`config.mk`:
```
export PLATFORM = asap7
export DESIGN_NAME = bit_deposit32
export DESIGN_NICKNAME = d
export VERILOG_FILES = /design/src/rtl/bit_deposit32.sv
export SDC_FILE = /design/constraint.sdc
export NUM_CORES = 1
export LEC_CHECK = 0
export BUFFER_PORTS_ARGS = -buffer_cell BUFx2_ASAP7_75t_R
export CAP_MARGIN = 25
export CORE_ASPECT_RATIO = 2
export CORE_MARGIN = 1
export CORE_UTILIZATION = 42
export CORNER = TC
export DETAILED_ROUTE_END_ITERATION = 6
export PLACE_DENSITY = 0.69
export SLEW_MARGIN = 10
export SYNTH_ARGS = -nofsm -noshare
export SYNTH_HDL_FRONTEND = slang
export SYNTH_SLANG_ARGS = --single-unit
```
`constraint.sdc`:
```
# times in ps, capacitances in fF
create_clock -name clk -period 310 [get_ports clk]
set_input_delay 93 -clock clk [delete_from_list [all_inputs] [get_ports clk]]
set_output_delay 93 -clock clk [all_outputs]
set_load 5 [all_outputs]
```
`src/rtl/bit_deposit32.sv`:
```
// Bit-addressable 32-bit register with single-bit writes and a 32-cycle LSB-first serial fill.
// Latency: writes visible the cycle after acceptance; a burst is 32 BURST cycles plus one DONE cycle.
// Backpressure: wr_ready is high only in IDLE; optional sync clear via BIT_DEPOSIT32_CLR_EN.
module bit_deposit32 (
    input  logic        clk,
    input  logic        rst_n,
`ifdef BIT_DEPOSIT32_CLR_EN
    input  logic        clr,
`endif
    input  logic        wr_valid,
    output logic        wr_ready,
    input  logic [4:0]  wr_sel,
    input  logic        wr_bit,
    input  logic        burst_start,
    input  logic        ser_bit,
    output logic [31:0] q,
    output logic        busy,
    output logic        done
);

    localparam logic [1:0] IDLE  = 2'd0;
    localparam logic [1:0] BURST = 2'd1;
    localparam logic [1:0] DONE  = 2'd2;

    logic [1:0] state;
    logic [4:0] cnt;
    logic       clr_hit;

`ifdef BIT_DEPOSIT32_CLR_EN
    assign clr_hit = clr;
`else
    assign clr_hit = 1'b0;
`endif

    always_ff @(posedge clk or negedge rst_n) begin
        if (!rst_n) begin
            state <= IDLE;
            cnt   <= '0;
            q     <= '0;
        end else if (clr_hit) begin
            state <= IDLE;
            cnt   <= '0;
            q     <= '0;
        end else begin
            case (state)
                IDLE: begin
                    // A coincident single write lands now; serial writes start next edge.
                    if (wr_valid) q[wr_sel] <= wr_bit;
                    if (burst_start) begin
                        state <= BURST;
                        cnt   <= '0;
                    end
                end
                BURST: begin
                    q[cnt] <= ser_bit;
                    if (cnt == 5'd31) begin
                        state <= DONE;
                        cnt   <= '0;
                    end else begin
                        cnt <= cnt + 5'd1;
                    end
                end
                DONE:    state <= IDLE;
                default: begin
                    state <= IDLE;
                    cnt   <= '0;
                end
            endcase
        end
    end

    assign wr_ready = (state == IDLE);
    assign busy     = (state == BURST);
    assign done     = (state == DONE);

endmodule

```
==> impl_metrics.py, run 1 <==
metrics = {
    "outcome": {
        "outcome": "finished, final reports clean",
    },
    "job": {
        "drv_cap": 0,
    },
    "power_and_ir_drop": {
        "clock_power_share_pct": 9.9,
        "leakage_nw": 37.0,
        "comb_power_share_pct": 62.8,
        "powerDensity_nw_per_um2": 20900,
        "p_seq_share_pct": 27.4,
        "power_report.internal_total_mw": 0.578,
        "vdd.ir_drop.worst_uv": 4230,
        "p_sw_share_pct": 44.9,
        "switching_power_mw": 0.471,
    },
    "synth": {
        "synthesis.instances": 320,
        "synth.most_common_cell": "INVx1_ASAP7_75t_R",
        "synthFlopType": "DFFASRHQNx1_ASAP7_75t_R",
        "synth_area_um2": 41.5,
        "synth.ff_latch_count": 39,
        "synth_area_leaders": "DFFASRHQNx1_ASAP7_75t_R (36%), AO22x1_ASAP7_75t_R (12%), OA21x2_ASAP7_75t_R (8.4%), AO21x1_ASAP7_75t_R (7.2%), AO32x1_ASAP7_75t_R (7.0%)",
        "yosysUniqueCellTypes": 29,
        "ys_top_cells_by_count": "INVx1_ASAP7_75t_R (42), DFFASRHQNx1_ASAP7_75t_R (39), AO22x1_ASAP7_75t_R (38), AO21x1_ASAP7_75t_R (34), OA21x2_ASAP7_75t_R (34)",
        "synth-async-reset-ratio_pct": 100,
        "synth-seq-area-share_pct": 35.6,
        "post_synth.cell_area_avg_um2": 0.130,
        "synth_top_area_share_pct": 35.6,
        "synth.yosys.warnings": 1,
        "yosys.area.top_type": "DFFASRHQNx1_ASAP7_75t_R",
    },
    "route": {
        "routed-wl-m3_um": 581,
        "route.vias.total": 3560,
        "viasPerCell": 6.95,
        "drc_errors": 0,
        "first_pass_iters": 4,
        "detailedRoute.firstIterationViolations": 112,
        "finalWirelength_um": 1040,
        "wire_length_on_m4_um": 89,
        "wirelength_m2_um": 307,
        "wire_per_inst_um": 2.02,
        "route.antenna.remaining_nets": 0,
    },
    "global_route": {
        "grt_pass1_wl_um": 1590,
        "grtUsageTotal_pct": 8.80,
        "grt_overflow": 0,
        "use_m4_pct": 2.02,
        "pin_count_of_the_biggest_net_entering_global_routing": 40,
        "first_global_vias": 3234,
        "groute.layer.m2.usage_pct": 16.7,
        "use_m3_pct": 19.8,
        "gr-max-usage-layer": "M3",
    },
    "setup_path": {
        "setup.worst_path.class": "flip-flop to output port",
        "critical_path_required_ps": 217,
        "worst_ep_arrival_time_ps": 208,
        "worst-path-max-fanout": 7,
        "worst_setup_path_end_kind": "output port",
        "cp-start-kind": "flip-flop",
    },
    "die": {
        "placementRows": 51,
        "initial_util_pct": 43.3,
        "dieHeight_um": 16.1,
        "fp.coreArea_um2": 95.9,
        "die_area_um2": 145,
        "num_io_pins": 46,
        "die_w_um": 9.03,
    },
    "sta": {
        "grt_setup_unrepaired": "false",
        "post_route_minimum_period_ps": 301,
        "timing.setup.tns_ps": 0,
        "fmax_ghz": 3.33,
        "timing.clock.skew_ps": 3.32,
        "setup_violations": 0,
        "post-route-worst-setup-slack_ps": 9.48,
        "number_of_max_slew_violations_in_the_final_report": 0,
        "final_critical_path_share_of_the_clock_period_pct": 96.9,
        "worst_slew_pin_slew_ps": 183,
        "slew-limit-headroom_pct": 42.9,
        "report.final.hold_viol_count": 0,
    },
    "clock_network": {
        "cts_hold_buffers": 0,
        "tritoncts_clock_tree": "done",
        "cts_max_level": 2,
        "clock_transition_at_the_registers_of_the_reported_paths_ps": 23,
        "clock_sinks": 39,
        "worst_skew_pair.late_latency_ps": 56,
        "cts.root.buffer_cell": "BUFx4_ASAP7_75t_R",
        "cts_inserted_buffers": 5,
        "clock_path_buffers": 2,
    },
    "placed_design": {
        "routabilityCongestion": 0.574,
        "hpwlAfterDp_um": 768,
        "port_buffer_count": 45,
        "place_area_um2": 48.6,
        "placedCellCount": 497,
        "pre_cts_slack_ps": 28.0,
    },
    "worst_hold_path": {
        "hold_removal_path_class": "input pin to flip-flop",
    },
    "final_layout": {
        "num_antenna_cells": 0,
        "design_area_um2": 50.2,
        "layout-drive-gt1-share_pct": 29.8,
        "fillCellCount": 559,
        "layout.cells.non_filler": 512,
        "area_growth_syn_to_layout_pct": 21.0,
        "numnets_final": 420,
    },
}
==> sequential cells by signal (all words and copies together) (netlist names) <==
register / count
q: 32
cnt: 5
state: 2
==> placed cells by master (no fill, tap or decap), types with 3 or more instances in the layout <==
| cell type | instances |
|---|---|
| AND2x2_ASAP7_75t_R | 7 |
| AND3x1_ASAP7_75t_R | 17 |
| AND4x1_ASAP7_75t_R | 7 |
| AO21x1_ASAP7_75t_R | 34 |
| AO22x1_ASAP7_75t_R | 38 |
| AO32x1_ASAP7_75t_R | 25 |
| AOI21x1_ASAP7_75t_R | 4 |
| BUFx2_ASAP7_75t_R | 45 |
| BUFx3_ASAP7_75t_R | 13 |
| BUFx4_ASAP7_75t_R | 5 |
| BUFx6f_ASAP7_75t_R | 4 |
| DFFASRHQNx1_ASAP7_75t_R | 39 |
| INVx1_ASAP7_75t_R | 42 |
| NAND2x1_ASAP7_75t_R | 31 |
| NOR2x1_ASAP7_75t_R | 3 |
| OA211x2_ASAP7_75t_R | 5 |
| OA21x2_ASAP7_75t_R | 34 |
| TIEHIx1_ASAP7_75t_R | 39 |
==> area by class of cell <==
type | count | area [µm²] | area share [%]
multi-input cells | 217 | 22.6 | 45.1
flip-flops and latches | 39 | 14.8 | 29.4
repair buffers | 62 | 5.04 | 10.0
well taps | 102 | 2.97 | 5.92
inverters | 45 | 2.14 | 4.27
tie cells | 39 | 1.71 | 3.40
clock buffers | 8 | 0.933 | 1.86
==> through the flow <==
stage	power [mW]	util (%)	hold WS, ps
after CTS	1.04	52.2	58.2
after global routing	1.08	52.4	56.6
after global placement	0.922	50.6	60.6
after floorplan	0.820	-	56.0
final	1.05	52.4	59.4
after detailed placement	0.928	50.6	60.8
==> repair_timing <==
action / CTS / global route
resized for setup: 1 / 1
setup buffers: 5 / 2
pin swaps: 1 / 0
endpoints found under the setup margin: 3 / 1
cloned: 0 / 0
==> critical path, cell delays in order, from the launching register on <==
cell	delay, ps
DFFASRHQNx1_ASAP7_75t_R	65
INVx1_ASAP7_75t_R	31
AND2x2_ASAP7_75t_R	28
BUFx2_ASAP7_75t_R	27
==> final timing paths <==
path	from	to	slack, ps	depth (start not counted)
setup / recovery	state[1]	done	9	3
hold / removal	burst_start	state[0]	59	2
setup reg to reg	state[0]	q[23]	17	7
hold reg to reg	q[0]	q[0]	60	1
max in group asynchronous	rst_n	q[7]	204	1
min in group asynchronous	rst_n	q[21]	65	1
==> power groups by stage <==
stage | sequential (mW) | clock, mW | combinational [mW]
after global routing | 0.291 | 0.109 | 0.684
after global placement | 0.293 | 0 | 0.629
after detailed placement | 0.294 | 0 | 0.634
final | 0.287 | 0.104 | 0.658
after floorplan | 0.273 | 0 | 0.546
after CTS | 0.287 | 0.105 | 0.651
==> per-layer routing <==
layer,up-vias,share of wire [%]
M1,1316,-
M2,1947,30
M3,241,56
M4,54,8.6
M5,2,5.5
M6,0,0
M7,-,0
==> logic make-up after synthesis <==
| family | count (synthesis) | synth area share [%] |
|---|---|---|
| AOI/OAI and AO/OA | 144 | 38.4 |
| and+or+nand+nor | 73 | 16.2 |
| buffers and inverters | 63 | 9.73 |
| DFF | 39 | 35.6 |
| other | 1 | 0.105 |
(Power assumes the default switching activity.)
==> run 2: changes to the inputs <==
- ABC_AREA: not set -> 1
- CORE_ASPECT_RATIO: 2 -> 0.5
- PLACE_DENSITY: 0.69 -> 0.68
==> run 2 against run 1 <==
Worst setup slack worse by 1.1 ps. Clock power is 17% lower. Die area up 41%. Non-clock buffer count increased by 10. First-iteration DRC count decreased by 31%. Core utilization down 4.0 points. Sequential share of layout area is 8.1 points lower. Critical endpoint is now busy.
==> impl_metrics.py, run 2 <==
metrics = {
    "clock_network": {
        "worst_skew_pair.late_latency_ps": 58,
        "tritoncts_clock_tree": "done",
        "clock_path_buffers": 2,
        "post_cts.resized_instances": 0,
        "clock_transition_at_the_registers_of_the_reported_paths_ps": 25,
        "cts.root.buffer_cell": "BUFx4_ASAP7_75t_R",
        "cts_hold_buffers": 0,
        "clock_sinks": 39,
        "cts_max_level": 2,
        "cts_inserted_buffers": 5,
    },
    "die": {
        "placementRows": 31,
        "die_w_um": 19.2,
        "initial_util_pct": 43.4,
        "dieHeight_um": 10.6,
        "die_area_um2": 204,
        "num_io_pins": 46,
        "fp.coreArea_um2": 144,
    },
    "setup_path": {
        "worst_ep_arrival_time_ps": 209,
        "worst-path-buf-inv": 3,
        "worst-path-max-fanout": 6,
        "critical_path_required_ps": 217,
        "cp_slowest_stage_delay_ps": 68,
        "setup.worst_path.class": "flip-flop to output port",
        "cp-start-kind": "flip-flop",
        "critical_path.slowest_cell": "DFFASRHQNx1_ASAP7_75t_R",
        "crit_path_cell_trace": "INVx2 > NAND2x2 > INVx3 > BUFx2",
        "critPathTopFamily": "flip-flops",
        "worst_setup_path_end_kind": "output port",
    },
    "power_and_ir_drop": {
        "leakage_nw": 55.1,
        "powerDensity_nw_per_um2": 14700,
        "vdd.ir_drop.worst_uv": 4640,
        "report.power.total_mw": 1.02,
    },
    "route": {
        "viasPerCell": 7.12,
        "first_pass_iters": 4,
        "wire_length_on_m4_um": 151,
        "detailedRoute.firstIterationViolations": 77,
        "routed-wl-m3_um": 665,
        "drc_errors": 0,
        "finalWirelength_um": 1400,
        "route.vias.total": 4791,
        "route.antenna.remaining_nets": 0,
        "wirelength_m2_um": 543,
        "wire_per_inst_um": 2.08,
    },
    "global_route": {
        "grt_overflow": 0,
        "pin_count_of_the_biggest_net_entering_global_routing": 41,
        "first_global_vias": 4374,
        "grt_pass1_wl_um": 2220,
        "grtUsageTotal_pct": 8.62,
    },
    "synth": {
        "synthesis.instances": 528,
        "synth-async-reset-ratio_pct": 100,
        "synth.ff_latch_count": 39,
        "post_synth.cell_area_avg_um2": 0.118,
        "synth_top_area_share_pct": 23.7,
        "ys_top_cells_by_count": "OAI21x1_ASAP7_75t_R (108), INVx1_ASAP7_75t_R (70), NAND2x1_ASAP7_75t_R (69), AND3x1_ASAP7_75t_R (46), NAND3x1_ASAP7_75t_R (42)",
        "synth_area_leaders": "DFFASRHQNx1_ASAP7_75t_R (24%), OAI21x1_ASAP7_75t_R (20%), NAND3x1_ASAP7_75t_R (11%), NAND2x1_ASAP7_75t_R (9.7%), AND3x1_ASAP7_75t_R (6.4%)",
        "synthFlopType": "DFFASRHQNx1_ASAP7_75t_R",
        "synth-seq-area-share_pct": 23.7,
        "synth.most_common_cell": "OAI21x1_ASAP7_75t_R",
        "synth.yosys.warnings": 1,
        "yosys.area.top_type": "DFFASRHQNx1_ASAP7_75t_R",
        "yosysUniqueCellTypes": 25,
        "synth_area_um2": 62.4,
    },
    "sta": {
        "post-route-worst-setup-slack_ps": 8.37,
        "slew-limit-headroom_pct": 40.4,
        "timing.clock.skew_ps": 3.04,
        "final_critical_path_share_of_the_clock_period_pct": 97.3,
        "setup_violations": 0,
        "number_of_max_slew_violations_in_the_final_report": 0,
        "post_route_minimum_period_ps": 302,
        "timing.setup.tns_ps": 0,
        "grt_setup_unrepaired": "false",
        "worst_slew_pin_slew_ps": 191,
        "report.final.hold_viol_count": 0,
        "fmax_ghz": 3.32,
    },
    "placed_design": {
        "hpwlAfterDp_um": 1050,
        "port_buffer_count": 45,
        "routabilityCongestion": 0.577,
        "placedCellCount": 663,
        "pre_cts_slack_ps": 19.0,
    },
    "final_layout": {
        "fillCellCount": 833,
        "mostFrequentLayoutCell": "OAI21x1_ASAP7_75t_R",
        "multi_input_comb_area_um2": 40.5,
        "area.sequential_um2": 14.8,
        "numnets_final": 623,
        "layout-drive-gt1-share_pct": 20.0,
        "num_antenna_cells": 0,
        "layout.cells.non_filler": 673,
        "area_growth_syn_to_layout_pct": 11.3,
        "number_of_flip_flops_under_the_largest_register_name": 32,
        "regMostFlops": "q",
        "most-common-layout-cells": "OAI21x1_ASAP7_75t_R (108), INVx1_ASAP7_75t_R (70), NAND2x1_ASAP7_75t_R (69)",
        "layout_top_registers": "q (32), cnt (5), state (2)",
    },
    "outcome": {
        "outcome": "finished, final reports clean",
    },
    "worst_hold_path": {
        "hold_removal_path_class": "input pin to flip-flop",
    },
    "job": {
        "drv_cap": 0,
    },
}
-- run 2: cell count changes after synthesis, sizes merged, moves of 37 or more --
cell and delta:
NOR2 +38, OAI21 +106, NAND2 +41, AO22 -37
INV +40, NAND3 +42
-- run 2: cell families after synthesis --
| kind of cell | count (synthesis) | share of synthesized area, % |
|---|---|---|
| flip-flops | 39 | 23.7 |
| AO/OA/AOI/OAI | 149 | 27.7 |
| AND/OR/NAND/NOR | 221 | 37.2 |
| other | 1 | 0.0701 |
| buffers and inverters | 118 | 11.3 |
-- run 2: layout make-up --
cell class	instances	area share, %
flip-flops and latches	39	21.3
tie cells	39	2.46
well taps	62	2.60
inverters	85	5.77
repair buffers	72	8.71
multi-input cells	370	58.3
clock buffers	6	0.840
-- run 2: layer usage --
layer | track usage, % | part of all wire [%] | up-vias
M2 | 20.7 | 39 | 2624
M7 | 0 | 0 | -
M1 | - | - | 1843
M3 | 17.0 | 48 | 286
M4 | 2.03 | 11 | 38
M6 | 0 | 0 | 0
M5 | 1.93 | 2.8 | 0
-- run 2: path summary, 6_finish.rpt --
check	end	depth (start not counted)	slack [ps]	startpoint
worst min register to register	q[18]	3	65	q[18]
min in group asynchronous	q[6]	1	64	rst_n
worst min-delay path	state[0]	2	55	burst_start
worst max-delay path	busy	4	8	state[0]
max in group asynchronous	q[16]	1	204	rst_n
worst max register to register	q[4]	8	18	state[1]
-- run 2: through the flow --
step	utilization (%)	instance area, µm²	hold WS, ps
after floorplan	-	64.1	71.8
after global placement	47.7	68.5	65.0
after detailed placement	47.7	68.5	66.4
after CTS	48.3	69.4	54.8
after global routing	48.3	69.5	53.7
final	48.3	69.5	55.3
-- run 2: worst reg2reg max path, stage by stage (launching register included) --
cell                     delay, ps
DFFASRHQNx1_ASAP7_75t_R         78
BUFx3_ASAP7_75t_R               29
BUFx3_ASAP7_75t_R               18
OA21x2_ASAP7_75t_R              28
BUFx6f_ASAP7_75t_R              30
INVx2_ASAP7_75t_R               43
AOI21x1_ASAP7_75t_R             24
NAND2x1_ASAP7_75t_R             13
OAI21x1_ASAP7_75t_R             13
-- run 2: repair_timing --
| action | CTS | global route |
|---|---|---|
| cloned | 0 | 0 |
| setup buffers | 3 | 1 |
| setup endpoints to repair | 1 | 1 |
-- run 2: where the power goes --
part / internal, mW / switching [mW] / leakage (nW)
combinational: 0.229 / 0.530 / 48.7
sequential: 0.146 / 0.0296 / 5.75
clock: 0.0327 / 0.0533 / 0.665
total: 0.408 / 0.613 / 55.1
==> run 3: changes to the inputs <==
- PLACE_DENSITY: 0.68 -> not set
- PLACE_DENSITY_LB_ADDON: not set -> 0.12
==> run 3 against run 2 <==
Non-clock buffer count up 2. Register-to-register slack worse by 2 ps. Sequential cell count unchanged. Critical endpoint is now wr_ready. Largest power group unchanged.
==> impl_metrics.py, run 3 (synthesized netlist as in run 2, its figures left out) <==
metrics = {
    "die": {
        "num_io_pins": 46,
        "fp.coreArea_um2": 144,
        "initial_util_pct": 43.4,
        "die_area_um2": 204,
        "die_w_um": 19.2,
        "placementRows": 31,
        "dieHeight_um": 10.6,
    },
    "clock_network": {
        "cts_inserted_buffers": 5,
        "worst_skew_pair.late_latency_ps": 56,
        "clock_transition_at_the_registers_of_the_reported_paths_ps": 23,
        "clock_sinks": 39,
        "cts_hold_buffers": 0,
        "tritoncts_clock_tree": "done",
        "cts.root.buffer_cell": "BUFx4_ASAP7_75t_R",
        "cts_max_level": 2,
        "clock_path_buffers": 2,
    },
    "final_layout": {
        "area.sequential_um2": 14.8,
        "numnets_final": 625,
        "fillCellCount": 820,
        "regMostFlops": "q",
        "multi_input_comb_area_um2": 40.5,
        "number_of_flip_flops_under_the_largest_register_name": 32,
        "mostFrequentLayoutCell": "OAI21x1_ASAP7_75t_R",
        "area_growth_syn_to_layout_pct": 11.5,
        "layout.cells.non_filler": 675,
        "layout-drive-gt1-share_pct": 20.2,
        "most-common-layout-cells": "OAI21x1_ASAP7_75t_R (108), INVx1_ASAP7_75t_R (70), NAND2x1_ASAP7_75t_R (69)",
        "layout_top_registers": "q (32), cnt (5), state (2)",
        "num_antenna_cells": 0,
    },
    "sta": {
        "worst_slew_pin_slew_ps": 190,
        "timing.setup.tns_ps": 0,
        "setup_violations": 0,
        "report.final.hold_viol_count": 0,
        "slew-limit-headroom_pct": 40.7,
        "post_route_minimum_period_ps": 302,
        "final_critical_path_share_of_the_clock_period_pct": 97.5,
        "timing.clock.skew_ps": 2.08,
        "fmax_ghz": 3.31,
        "post-route-worst-setup-slack_ps": 7.71,
        "timing.hold.ws_ps": 58.0,
        "grt_setup_unrepaired": "false",
        "number_of_max_slew_violations_in_the_final_report": 0,
    },
    "route": {
        "viasPerCell": 7.17,
        "wire_length_on_m4_um": 125,
        "routed-wl-m3_um": 667,
        "first_pass_iters": 3,
        "drc_errors": 0,
        "route.vias.total": 4841,
        "finalWirelength_um": 1490,
        "route.antenna.remaining_nets": 0,
        "wirelength_m2_um": 669,
        "wire_per_inst_um": 2.21,
        "detailedRoute.firstIterationViolations": 106,
    },
    "global_route": {
        "grtUsageTotal_pct": 9.18,
        "first_global_vias": 4273,
        "grt_overflow": 0,
        "pin_count_of_the_biggest_net_entering_global_routing": 41,
        "grt_pass1_wl_um": 2310,
    },
    "job": {
        "drv_cap": 0,
    },
    "setup_path": {
        "worst-path-max-fanout": 5,
        "worst_setup_path_end_kind": "output port",
        "cp-start-kind": "flip-flop",
        "regToRegSetupSlack_ps": 16,
        "worst_ep_arrival_time_ps": 209,
        "critical_path_required_ps": 217,
        "setup.worst_path.class": "flip-flop to output port",
    },
    "worst_hold_path": {
        "hold_removal_path_class": "input pin to flip-flop",
    },
    "placed_design": {
        "port_buffer_count": 45,
        "pre_cts_slack_ps": 16.0,
        "placedCellCount": 665,
        "hpwlAfterDp_um": 1090,
        "routabilityCongestion": 0.582,
    },
    "power_and_ir_drop": {
        "powerDensity_nw_per_um2": 14900,
        "leakage_nw": 55.4,
        "vdd.ir_drop.worst_uv": 4480,
    },
    "outcome": {
        "outcome": "finished, final reports clean",
    },
}
-- run 3: cell types whose count changed in the layout (fill, tap and decap cells not counted), sizes merged --
| cell | previous run | this run |
|---|---|---|
| BUF | 78 | 80 |
-- run 3: metal layers --
layer  part of all wire, %  global-route usage, %  vias up
M5                     2.1                   1.57        0
M4                     8.4                   2.78       31
M1                       -                      -     1847
M7                       0                      0        -
M3                      45                   16.8      226
M6                       0                      0        0
M2                      45                   23.4     2737
-- run 3: critical path, cell delays in order, from the launching register on --
cell                     delay, ps
DFFASRHQNx1_ASAP7_75t_R         72
BUFx3_ASAP7_75t_R               31
AND2x2_ASAP7_75t_R              22
BUFx2_ASAP7_75t_R               27
-- run 3: worst paths after layout --
| check | startpoint | to | cells after the start |
|---|---|---|---|
| worst max register to register | state[0] | q[4] | 8 |
| worst min register to register | q[12] | q[12] | 3 |
| worst max-delay path | state[1] | wr_ready | 3 |
| worst min-delay path | burst_start | state[0] | 2 |
| min in group asynchronous | rst_n | q[6] | 1 |
| max in group asynchronous | rst_n | q[18] | 1 |
-- run 3: power breakdown --
group | switching, mW | leakage, nW | internal (mW)
combinational | 0.543 | 49.0 | 0.236
sequential | 0.0256 | 5.75 | 0.146
clock | 0.0514 | 0.665 | 0.0326
total | 0.620 | 55.4 | 0.415
-- run 3: repair_timing --
action / 4_1_cts / 5_1_grt
endpoints found under the setup margin: 1 / 1
gates resized for setup: 0 / 1
pin swaps: 0 / 0
setup buffers: 4 / 0
-- run 3: final cells by class --
cell class	instances	area share (%)
multi-input cells	370	58.2
flip-flops and latches	39	21.2
tie cells	39	2.45
inverters	85	5.76
repair buffers	74	8.88
clock buffers	6	0.838
well taps	62	2.60
-- run 3: stage by stage --
step	power [mW]	utilization (%)	area [µm²]
2_1_floorplan	0.842	-	64.1
3_3_place_gp	0.946	47.8	68.6
3_5_place_dp	0.949	47.8	68.6
4_1_cts	1.04	48.4	69.6
5_1_grt	1.08	48.4	69.6
6_report	1.03	48.4	69.6
